$ cat config.mk
export PLATFORM = ihp-sg13g2
export DESIGN_NAME = dtc_event_framer
export DESIGN_NICKNAME = d
export VERILOG_FILES = /design/src/rtl/dtc_pkg.sv /design/src/rtl/dtc_word_serializer.sv /design/src/rtl/dtc_event_framer.sv
export SDC_FILE = /design/constraint.sdc
export NUM_CORES = 1
export LEC_CHECK = 0
export BUFFER_PORTS_ARGS = -buffer_cell sg13g2_buf_2
export CAP_MARGIN = 25
export CELL_PAD_IN_SITES_DETAIL_PLACEMENT = 1
export CELL_PAD_IN_SITES_GLOBAL_PLACEMENT = 2
export CORE_ASPECT_RATIO = 0.75
export CORE_UTILIZATION = 42
export CTS_CLUSTER_SIZE = 6
export DETAILED_ROUTE_END_ITERATION = 10
export HOLD_SLACK_MARGIN = 0.15
export PLACE_DENSITY_LB_ADDON = 0.25
export SLEW_MARGIN = 20
export SYNTH_ARGS = -nofsm -noshare
export SYNTH_HDL_FRONTEND = slang
export SYNTH_SLANG_ARGS = --single-unit
$ cat constraint.sdc
create_clock -name dtc_clk -period 4.17 [get_ports dtc_clk]
set_input_delay 0 -clock dtc_clk [delete_from_list [all_inputs] [get_ports dtc_clk]]
set_output_delay 0 -clock dtc_clk [all_outputs]
set_load 0.02 [all_outputs]
$ cat src/rtl/dtc_pkg.sv
// Shared DTC link constants and framer state encoding.
// Imported by the event framer, the lane serializer and the command decoder.
package dtc_pkg;

  localparam logic [15:0] EVENT_HEADER = 16'h5C5C;
  localparam logic [15:0] SYNC_WORD    = 16'hBC50;
  localparam logic [15:0] END_FLAG     = 16'hC5D5;
  localparam logic [3:0]  CH_HDR_TAG   = 4'hA;

  typedef logic [2:0] framer_state_t;

  localparam framer_state_t StIdle   = 3'd0;
  localparam framer_state_t StHdr    = 3'd1;
  localparam framer_state_t StEvCnt  = 3'd2;
  localparam framer_state_t StChHdr  = 3'd3;
  localparam framer_state_t StSample = 3'd4;
  localparam framer_state_t StCsum   = 3'd5;
  localparam framer_state_t StEnd0   = 3'd6;
  localparam framer_state_t StEnd1   = 3'd7;

endpackage

$ cat src/rtl/dtc_word_serializer.sv
// Word-to-nibble lane serializer: free-running 4-slot phase, word load on slot 0,
// sync word inserted whenever the framer has nothing to send.
module dtc_word_serializer
  import dtc_pkg::*;
(
  input  logic        dtc_clk,
  input  logic        rst_n,
  input  logic [15:0] word,
  input  logic        word_valid,
  output logic        word_load,
  output logic [1:0]  phase,
  output logic [3:0]  dtc_out
);

  logic [1:0]  phase_q, phase_d;
  logic [15:0] shreg_q, shreg_d;
  logic [3:0]  out_q, out_d;

  always_comb begin
    phase_d   = phase_q + 2'd1;
    word_load = (phase_q == 2'd0) && word_valid;
    shreg_d   = shreg_q;
    out_d     = out_q;
    unique case (phase_q)
      2'd0: begin
        shreg_d = word_valid ? word : SYNC_WORD;
        out_d   = shreg_d[3:0];
      end
      2'd1:    out_d = shreg_q[7:4];
      2'd2:    out_d = shreg_q[11:8];
      default: out_d = shreg_q[15:12];
    endcase
  end

  always_ff @(posedge dtc_clk or negedge rst_n) begin
    if (!rst_n) begin
      phase_q <= 2'd0;
      shreg_q <= '0;
      out_q   <= '0;
    end else begin
      phase_q <= phase_d;
      shreg_q <= shreg_d;
      out_q   <= out_d;
    end
  end

  assign phase   = phase_q;
  assign dtc_out = out_q;

endmodule

$ cat src/rtl/dtc_event_framer.sv
// Event-readout framer: walks enabled channels of the ADC sample buffer and feeds
// header, counter, channel blocks, XOR checksum and end flags to the lane serializer.
module dtc_event_framer
  import dtc_pkg::*;
#(
  parameter int unsigned N_CH      = 64,
  parameter int unsigned N_SAMPLES = 40,
  parameter int unsigned SAMPLE_W  = 12,
  parameter int unsigned CH_W      = (N_CH > 1) ? $clog2(N_CH) : 1,
  parameter int unsigned SA_W      = (N_SAMPLES > 1) ? $clog2(N_SAMPLES) : 1
) (
  input  logic                dtc_clk,
  input  logic                rst_n,
  input  logic                rdo_start,
  input  logic [7:0]          event_window,
  input  logic [N_CH-1:0]     ch_mask,
  output logic [CH_W-1:0]     adc_rd_ch,
  output logic [SA_W-1:0]     adc_rd_addr,
  input  logic [SAMPLE_W-1:0] adc_data,
  output logic [3:0]          dtc_out,
  output logic                busy,
  output logic                start_dropped,
  output logic [15:0]         event_cnt
);

  framer_state_t   state_q, state_d;
  logic [CH_W-1:0] rd_ch_q, rd_ch_d;
  logic [SA_W-1:0] rd_addr_q, rd_addr_d;
  logic [SA_W-1:0] last_q, last_d;
  logic [N_CH-1:0] mask_q, mask_d;
  logic [15:0]     event_cnt_q, event_cnt_d;
  logic [15:0]     frame_cnt_q, frame_cnt_d;
  logic [15:0]     csum_q, csum_d;
  logic [15:0]     sample_q, sample_d;
  logic            dropped_q, dropped_d;

  logic [15:0]     word;
  logic            word_valid;
  logic            word_load;
  logic [1:0]      phase;

  logic [SA_W-1:0] win_last;
  logic [CH_W-1:0] first_ch, next_ch;
  logic            has_first, has_next;

  // Window is stored as its last sample address; 0 or oversize means full depth.
  always_comb begin
    if (event_window == 8'd0 || {24'd0, event_window} > N_SAMPLES) begin
      win_last = SA_W'(N_SAMPLES - 1);
    end else begin
      win_last = SA_W'(event_window - 8'd1);
    end
  end

  // Downward scan so the lowest qualifying index wins.
  always_comb begin
    first_ch  = '0;
    next_ch   = '0;
    has_first = 1'b0;
    has_next  = 1'b0;
    for (int i = int'(N_CH) - 1; i >= 0; i--) begin
      if (mask_q[i]) begin
        first_ch  = CH_W'(i);
        has_first = 1'b1;
        if (CH_W'(i) > rd_ch_q) begin
          next_ch  = CH_W'(i);
          has_next = 1'b1;
        end
      end
    end
  end

  always_comb begin
    case (state_q)
      StHdr:          word = EVENT_HEADER;
      StEvCnt:        word = frame_cnt_q;
      StChHdr:        word = {CH_HDR_TAG, 12'(rd_ch_q)};
      StSample:       word = sample_q;
      StCsum:         word = csum_q;
      StEnd0, StEnd1: word = END_FLAG;
      default:        word = '0;
    endcase
  end

  assign word_valid = (state_q != StIdle);

  always_comb begin
    state_d     = state_q;
    rd_ch_d     = rd_ch_q;
    rd_addr_d   = rd_addr_q;
    last_d      = last_q;
    mask_d      = mask_q;
    event_cnt_d = event_cnt_q;
    frame_cnt_d = frame_cnt_q;
    csum_d      = csum_q;
    sample_d    = sample_q;
    dropped_d   = 1'b0;

    // Buffer address was set on the last load; data has settled by slot 2.
    if (state_q == StSample && phase == 2'd2) begin
      sample_d = 16'(adc_data);
    end

    if (state_q == StIdle) begin
      if (rdo_start) begin
        state_d     = StHdr;
        mask_d      = ch_mask;
        last_d      = win_last;
        frame_cnt_d = event_cnt_q;
        event_cnt_d = event_cnt_q + 16'd1;
        csum_d      = '0;
      end
    end else begin
      dropped_d = rdo_start;
      if (word_load) begin
        if (state_q inside {StHdr, StEvCnt, StChHdr, StSample}) begin
          csum_d = csum_q ^ word;
        end
        case (state_q)
          StHdr: state_d = StEvCnt;
          StEvCnt: begin
            if (has_first) begin
              state_d = StChHdr;
              rd_ch_d = first_ch;
            end else begin
              state_d = StCsum;
            end
          end
          StChHdr: begin
            state_d   = StSample;
            rd_addr_d = '0;
          end
          StSample: begin
            if (rd_addr_q == last_q) begin
              if (has_next) begin
                state_d = StChHdr;
                rd_ch_d = next_ch;
              end else begin
                state_d = StCsum;
              end
            end else begin
              rd_addr_d = rd_addr_q + 1'b1;
            end
          end
          StCsum:  state_d = StEnd0;
          StEnd0:  state_d = StEnd1;
          default: state_d = StIdle;
        endcase
      end
    end
  end

  always_ff @(posedge dtc_clk or negedge rst_n) begin
    if (!rst_n) begin
      state_q     <= StIdle;
      rd_ch_q     <= '0;
      rd_addr_q   <= '0;
      last_q      <= '0;
      mask_q      <= '0;
      event_cnt_q <= '0;
      frame_cnt_q <= '0;
      csum_q      <= '0;
      sample_q    <= '0;
      dropped_q   <= 1'b0;
    end else begin
      state_q     <= state_d;
      rd_ch_q     <= rd_ch_d;
      rd_addr_q   <= rd_addr_d;
      last_q      <= last_d;
      mask_q      <= mask_d;
      event_cnt_q <= event_cnt_d;
      frame_cnt_q <= frame_cnt_d;
      csum_q      <= csum_d;
      sample_q    <= sample_d;
      dropped_q   <= dropped_d;
    end
  end

  dtc_word_serializer u_serializer (
    .dtc_clk    (dtc_clk),
    .rst_n      (rst_n),
    .word       (word),
    .word_valid (word_valid),
    .word_load  (word_load),
    .phase      (phase),
    .dtc_out    (dtc_out)
  );

  assign adc_rd_ch     = rd_ch_q;
  assign adc_rd_addr   = rd_addr_q;
  assign busy          = (state_q != StIdle);
  assign start_dropped = dropped_q;
  assign event_cnt     = event_cnt_q;

endmodule

# Word-level counts from Yosys, hierarchy flattened

Index checks and enable logic that the tools add are counted.

Register bits after elaboration: 168
Bits of input ports: 87
Output and inout bits: 34
Word-level logic and storage cells: 519

Add/subtract/negate cells: 4
Order comparisons: 64
Equal/unequal tests: 16
Multiplexer cells: 402
Bitwise logic cells: 2
Reduce and logical (&&, ||, !) cells: 18

Operator list:

| kind                                                                             | count |
|---|---|
| 6-bit two-way mux                                                                | 195 |
| 6-bit greater-than comparator (first input constant)                             | 32 |
| 1-bit two-way mux                                                                | 191 |
| 5-bit by 6-bit greater-than comparator with 1-bit output (first input constant)  | 16 |
| 16-bit one-hot mux with 6 select lines                                           | 1 |
| 16-bit two-way mux                                                               | 5 |
| 4-bit by 6-bit greater-than comparator with 1-bit output (first input constant)  | 8 |
| 3-bit by 6-bit greater-than comparator with 1-bit output (first input constant)  | 4 |
| 6-bit one-hot mux with 2 select lines                                            | 2 |
| 3-bit two-way mux                                                                | 6 |
| 3-bit one-hot mux with 6 select lines                                            | 1 |
| 16-bit by 1-bit adder with 16-bit output (second input constant)                 | 1 |
| 16-bit bitwise XOR                                                               | 1 |
| 3-bit == test (second input constant)                                            | 4 |
| 2-bit by 6-bit greater-than comparator with 1-bit output (first input constant)  | 2 |
| 4-bit one-hot mux with 3 select lines                                            | 1 |
| 8-bit by 6-bit greater-than comparator with 1-bit output (second input constant) | 1 |
| 8-bit zero test                                                                  | 1 |
| 2-bit != test (second input constant)                                            | 4 |
| 2-bit nonzero test                                                               | 4 |
| 6-bit by 1-bit adder with 6-bit output (second input constant)                   | 1 |
| 3-bit by 2-bit == test with 1-bit output (second input constant)                 | 2 |
| 6-bit == test                                                                    | 1 |
| 1-bit by 6-bit greater-than comparator with 1-bit output (first input constant)  | 1 |
| other kinds (19)                                                                 | 21 |

# Logic depth before layout (Yosys ltp)

Depth in word-level cells: 132
Gate-level depth with buffers: 13
Gate-level depth less buffers: 9

# Modules after synthesis

From an unflattened synthesis, not the netlist that was laid out.

Cells, all modules: 1269
Area total of the unflattened synthesis: 19209.4 sq um

Modules (own cells, without submodules):

| module              | instances | cells an instance | area an instance (sq um) | seq. area each (sq um) |
|---|---|---|---|---|
| dtc_event_framer    | 1         | 1189              | 17705.3                  | 7152.4 |
| dtc_word_serializer | 1         | 80                | 1504.1                   | 881.8 |

# Worst setup path before layout

OpenSTA, ideal clock, no wires.

Path type: register to register
From: reg rd_ch_q[1], in the netlist adc_rd_ch[1]
To: reg rd_ch_q[0], in the netlist adc_rd_ch[0]
Library setup time: 0.122 ns
Arrival time: 1.603 ns
Required time: 4.048 ns
Path slack: 2.445 ns
Stages on the path, launching flop included: 13
Path buffers: 3
Clock period less this slack: 1.725 ns
Path through: dfrbpq_1 buf_8 buf_8 nand4_1 and3_1 or4_1 nor3_2 nand4_1 nor3_2 o21ai_1 buf_4 nor2b_1 a21oi_1

Word-level cells in the longest chain between the ends: 130
Elaborated cells between the ends (all ways): 320
Those cells by class: order compare: 63; eq/ne: 1; mux: 255; reduce/logical: 1

RTL lines:

| item                                  | line                    | source |
|---|---|---|
| start, declared                       | dtc_event_framer.sv:27  | `logic [CH_W-1:0] rd_ch_q, rd_ch_d;` |
| start signal, assigned                | dtc_event_framer.sv:167 | `rd_ch_q <= rd_ch_d;` |
| 6-bit greater-than comparator         | dtc_event_framer.sv:65  | `if (CH_W'(i) > rd_ch_q) begin` |
| 6-bit two-way mux                     | dtc_event_framer.sv:65  |  |
| 6-bit two-way mux                     | dtc_event_framer.sv:62  | `if (mask_q[i]) begin` |
| 6-bit two-way mux                     | dtc_event_framer.sv:65  |  |
| 6-bit two-way mux                     | dtc_event_framer.sv:62  |  |
| 6-bit two-way mux                     | dtc_event_framer.sv:65  |  |
| 6-bit two-way mux                     | dtc_event_framer.sv:62  |  |
| 6-bit two-way mux                     | dtc_event_framer.sv:65  |  |
| [... 114 more ...]                    | --                      |  |
| 6-bit two-way mux                     | dtc_event_framer.sv:62  |  |
| 6-bit two-way mux                     | dtc_event_framer.sv:65  |  |
| 6-bit two-way mux                     | dtc_event_framer.sv:62  |  |
| 6-bit two-way mux                     | dtc_event_framer.sv:65  |  |
| 6-bit two-way mux                     | dtc_event_framer.sv:62  |  |
| 6-bit two-way mux                     | dtc_event_framer.sv:135 | `if (has_next) begin` |
| 6-bit two-way mux                     | dtc_event_framer.sv:134 | `if (rd_addr_q == last_q) begin` |
| 6-bit one-hot mux with 2 select lines | dtc_event_framer.sv:119 | `case (state_q)` |

Several ways; a longest one is shown, not always the timed one. The select of a mux whose other input is x is not followed.
A chain may end at the register's enable or synchronous reset.

# Final worst setup path

From: reg rd_ch_q[2], in the netlist adc_rd_ch[2]
To: reg rd_ch_q[0], in the netlist adc_rd_ch[0]

The elaborated chain is that of the path after synthesis.

==> impl_results.md <==
- Via count: 9884
- Seq/Total Area, Yosys: 0.4306
- TritonCTS clock tree: built
- CP Launch Type: flop
- Initial antenna violation count: 0
- Num Clock Sinks: 164
- Clock Tree Buf Depth: 3
- Die width: 278.4 um
- Port buffer count: 120
- Vias in the first global route: 10780
- Wire length on Metal3: 26.60 mm
- Type of the tightest min-delay check: input pin to flop
- Final WL: 51.61 mm
- Nets: 1614
- Slew headroom: 0.8205
- Wirelength per Cell: 33.76 um
- Fmax: 398.5 MHz
- Predominant post-synthesis flop cell: dfrbpq_1
- Synth Warn #: 1
- Routability cong.: 0.5354
- Total routing usage reported by global routing: 0.1093
- Syn Area/Cell: 15.27 sq um
- Pins over their fanout limit: 1
- Post-synthesis cell count: 1222
- Dominant cells by area after synthesis: dfrbpq_1 (43%), mux2_1 (7.2%), o21ai_1 (7.1%)
- Grt ovf: 0
- Rows: 47
- Failing checks: fanout limit
- 1st-pass router iterations: 5
- #FFs+latches synth: 164
- Leak: 1279 nW
- Unrepaired setup endpoints after global routing: false
- Worst clock skew: 0.02351 ns
- Post-Syn Nets: 1309
- Die height: 217.5 um
- Status: finished with violations
- Area growth syn-to-layout: 24.04%
- Post-synth top area cell: dfrbpq_1
- Fin crit share: 0.6018
- Post-synth top area share: 0.4306
- Worst-path clk slew: 0.03 ns
- Post-CTS setup buffers: 0
- Critical path class: flop to flop
- Global-route wire length before repair: 76.82 mm
- Max IR drop VDD: 0.003509 V
- Core Area: 0.04315 sq mm
- Via density: 6.464
- CP arrival: 2.75 ns
- CTS root buf: buf_8
- # placed instances: 1344
- Count of cell types in the netlist: 36
- Tmin final: 2.510 ns
- Tapcells inserted: 0
- Pin count of the biggest net entering global routing: 17
- CP Capture Type: flop
- Antenna cells: 0
- Hold Fails Final Rpt: 0
- Die ar.: 0.06055 sq mm
- Total negative setup slack: 0 ns
- Metal2 WL: 23.92 mm
- Pins Over Slew Limit: 0
- Share of layout cells above drive strength 1: 0.1190
- CP max FO: 8
- Post-Syn Area: 0.01866 sq mm
- Worst Tran Pin Value: 0.4501 ns
- Max cap viols: 0
- Metal4 WL: 1.054 mm
- Req. time, crit path: 4.41 ns
- H-tree depth: 5
- Non-Filler Instances: 1529
- Power Density: 323.6 mW/mm^2
- Fillers: 2832
- Drc violations: 0
- Number of CTS-inserted buffers: 49
- # IOs: 121
- Initial drt markers: 432
- ANT nets after route: 0
- Post-DP HPWL: 39.52 mm
- Final Setup Violations: 0
- Clock latency on the worst-skew pair: 0.39 ns
- Initial Utilization: 0.4324
## critical path, stage by stage (launching register included)
cell	delay (ns)
dfrbpq_1	0.23
buf_1	0.17
buf_1	0.19
nand2_1	0.22
o21ai_1	0.20
a22oi_1	0.18
nor4_2	0.22
nand4_1	0.26
nor3_2	0.20
o21ai_1	0.28
nor2b_1	0.14
a21oi_1	0.08
## final cells by class
type | count | area, sq um | share of cell area
Inverter | 56 | 304.8 | 0.01317
Sequential cell | 164 | 8034 | 0.3472
Clock inverter | 4 | 21.77 | 0.0009408
Multi-Input combinational cell | 904 | 9308 | 0.4022
Timing Repair Buffer | 352 | 3970 | 0.1715
Clock buffer | 49 | 1504 | 0.06499
## routing by layer
layer	vias to the layer above	global-route usage	part of all wire
Metal2	4691	0.2266	0.46
Metal5	-	0	0.00054
Metal3	176	0.2078	0.52
Metal1	5013	-	-
Metal4	4	0.003246	0.020
## stage by stage
| step | hold slack, ns | utilization | setup WS, ns | total power, mW | area, sq um |
|---|---|---|---|---|---|
| 2_1_floorplan | 0.09013 | - | 2.445 | 4.933 | 18660 |
| 3_3_place_gp | 0.1606 | 0.4510 | 1.875 | 5.638 | 19460 |
| 3_5_place_dp | 0.1643 | 0.4510 | 1.775 | 5.678 | 19460 |
| 4_1_cts | 0.1502 | 0.5246 | 1.724 | 7.444 | 22640 |
| 5_1_grt | 0.1506 | 0.5363 | 1.487 | 7.877 | 23140 |
| 6_report | 0.1756 | 0.5363 | 1.660 | 7.489 | 23140 |
## where the power goes
group          switching [mW]  internal [mW]
registers               0.440           2.94
clock network           0.540           1.14
logic                    1.44          0.980
## cell usage in the layout, fill, tap and decap left out, types with 6 or more instances in the layout
master,instances
dfrbpq_1,164
o21ai_1,146
dlygate4sd3_1,132
nand2_1,121
buf_2,120
a21oi_1,101
buf_1,100
nor2_1,98
mux2_1,74
inv_1,60
nand3_1,43
nor2b_1,34
buf_8,33
a21o_1,32
a22oi_1,28
nor3_1,27
or2_1,25
a221oi_1,25
nand2b_1,23
and2_1,19
xor2_1,16
nor4_1,16
xnor2_1,16
buf_16,16
nand4_1,15
and3_1,7
or3_1,7
or4_1,6
## registers in the layout (all words and copies together), names as in the netlist
name	cells
adc_rd_addr	6
frame_cnt_q	16
adc_rd_ch	6
mask_q	64
start_dropped	1
last_q	6
csum_q	16
sample_q	12
u_serializer.dtc_out	4
u_serializer.shreg_q	12
state_q	3
u_serializer.phase	2
event_cnt	16
## cell usage after synthesis, types with 8 or more instances
| library cell | instances |
|---|---|
| buf_4 | 8 |
| nor2_1 | 98 |
| nand4_1 | 15 |
| or2_1 | 25 |
| mux2_1 | 74 |
| inv_1 | 56 |
| xnor2_1 | 16 |
| a221oi_1 | 25 |
| nor4_1 | 16 |
| a22oi_1 | 28 |
| a21o_1 | 32 |
| and2_1 | 19 |
| nand3_1 | 43 |
| nor3_1 | 27 |
| nand2b_1 | 23 |
| xor2_1 | 16 |
| o21ai_1 | 146 |
| nor2b_1 | 34 |
| nand2_1 | 121 |
| a21oi_1 | 101 |
| buf_1 | 69 |
| dfrbpq_1 | 164 |
| buf_8 | 14 |
## path summary, 6_finish.rpt
path                            cells after the start                   from  slack (ns)               endpoint
worst min-delay path                                4            ch_mask[45]        0.18             mask_q[45]
min in group asynchronous                           3                  rst_n        0.53          event_cnt[13]
max in group asynchronous                           7                  rst_n        2.59             mask_q[42]
worst min register to register                      1  u_serializer.phase[0]        0.29  u_serializer.phase[1]
worst max register to register                     11           adc_rd_ch[2]        1.66           adc_rd_ch[0]
worst max-delay path                               11           adc_rd_ch[2]        1.66           adc_rd_ch[0]
## kinds of logic after synthesis
kind of cell / Yosys count / share of synthesized area
AOI/OAI and AO/OA: 334 / 0.1792
xor gates and xnor gates: 32 / 0.02490
buffers and inverters: 154 / 0.07051
DFF: 164 / 0.4306
muxes: 78 / 0.08014
and+or+nand+nor: 460 / 0.2146
## timing repair
item | CTS | global route
hold buffers | 101 | 31
endpoints found under the hold margin | 105 | 32
resized for setup | 0 | 0
(Power assumes the default switching activity.)
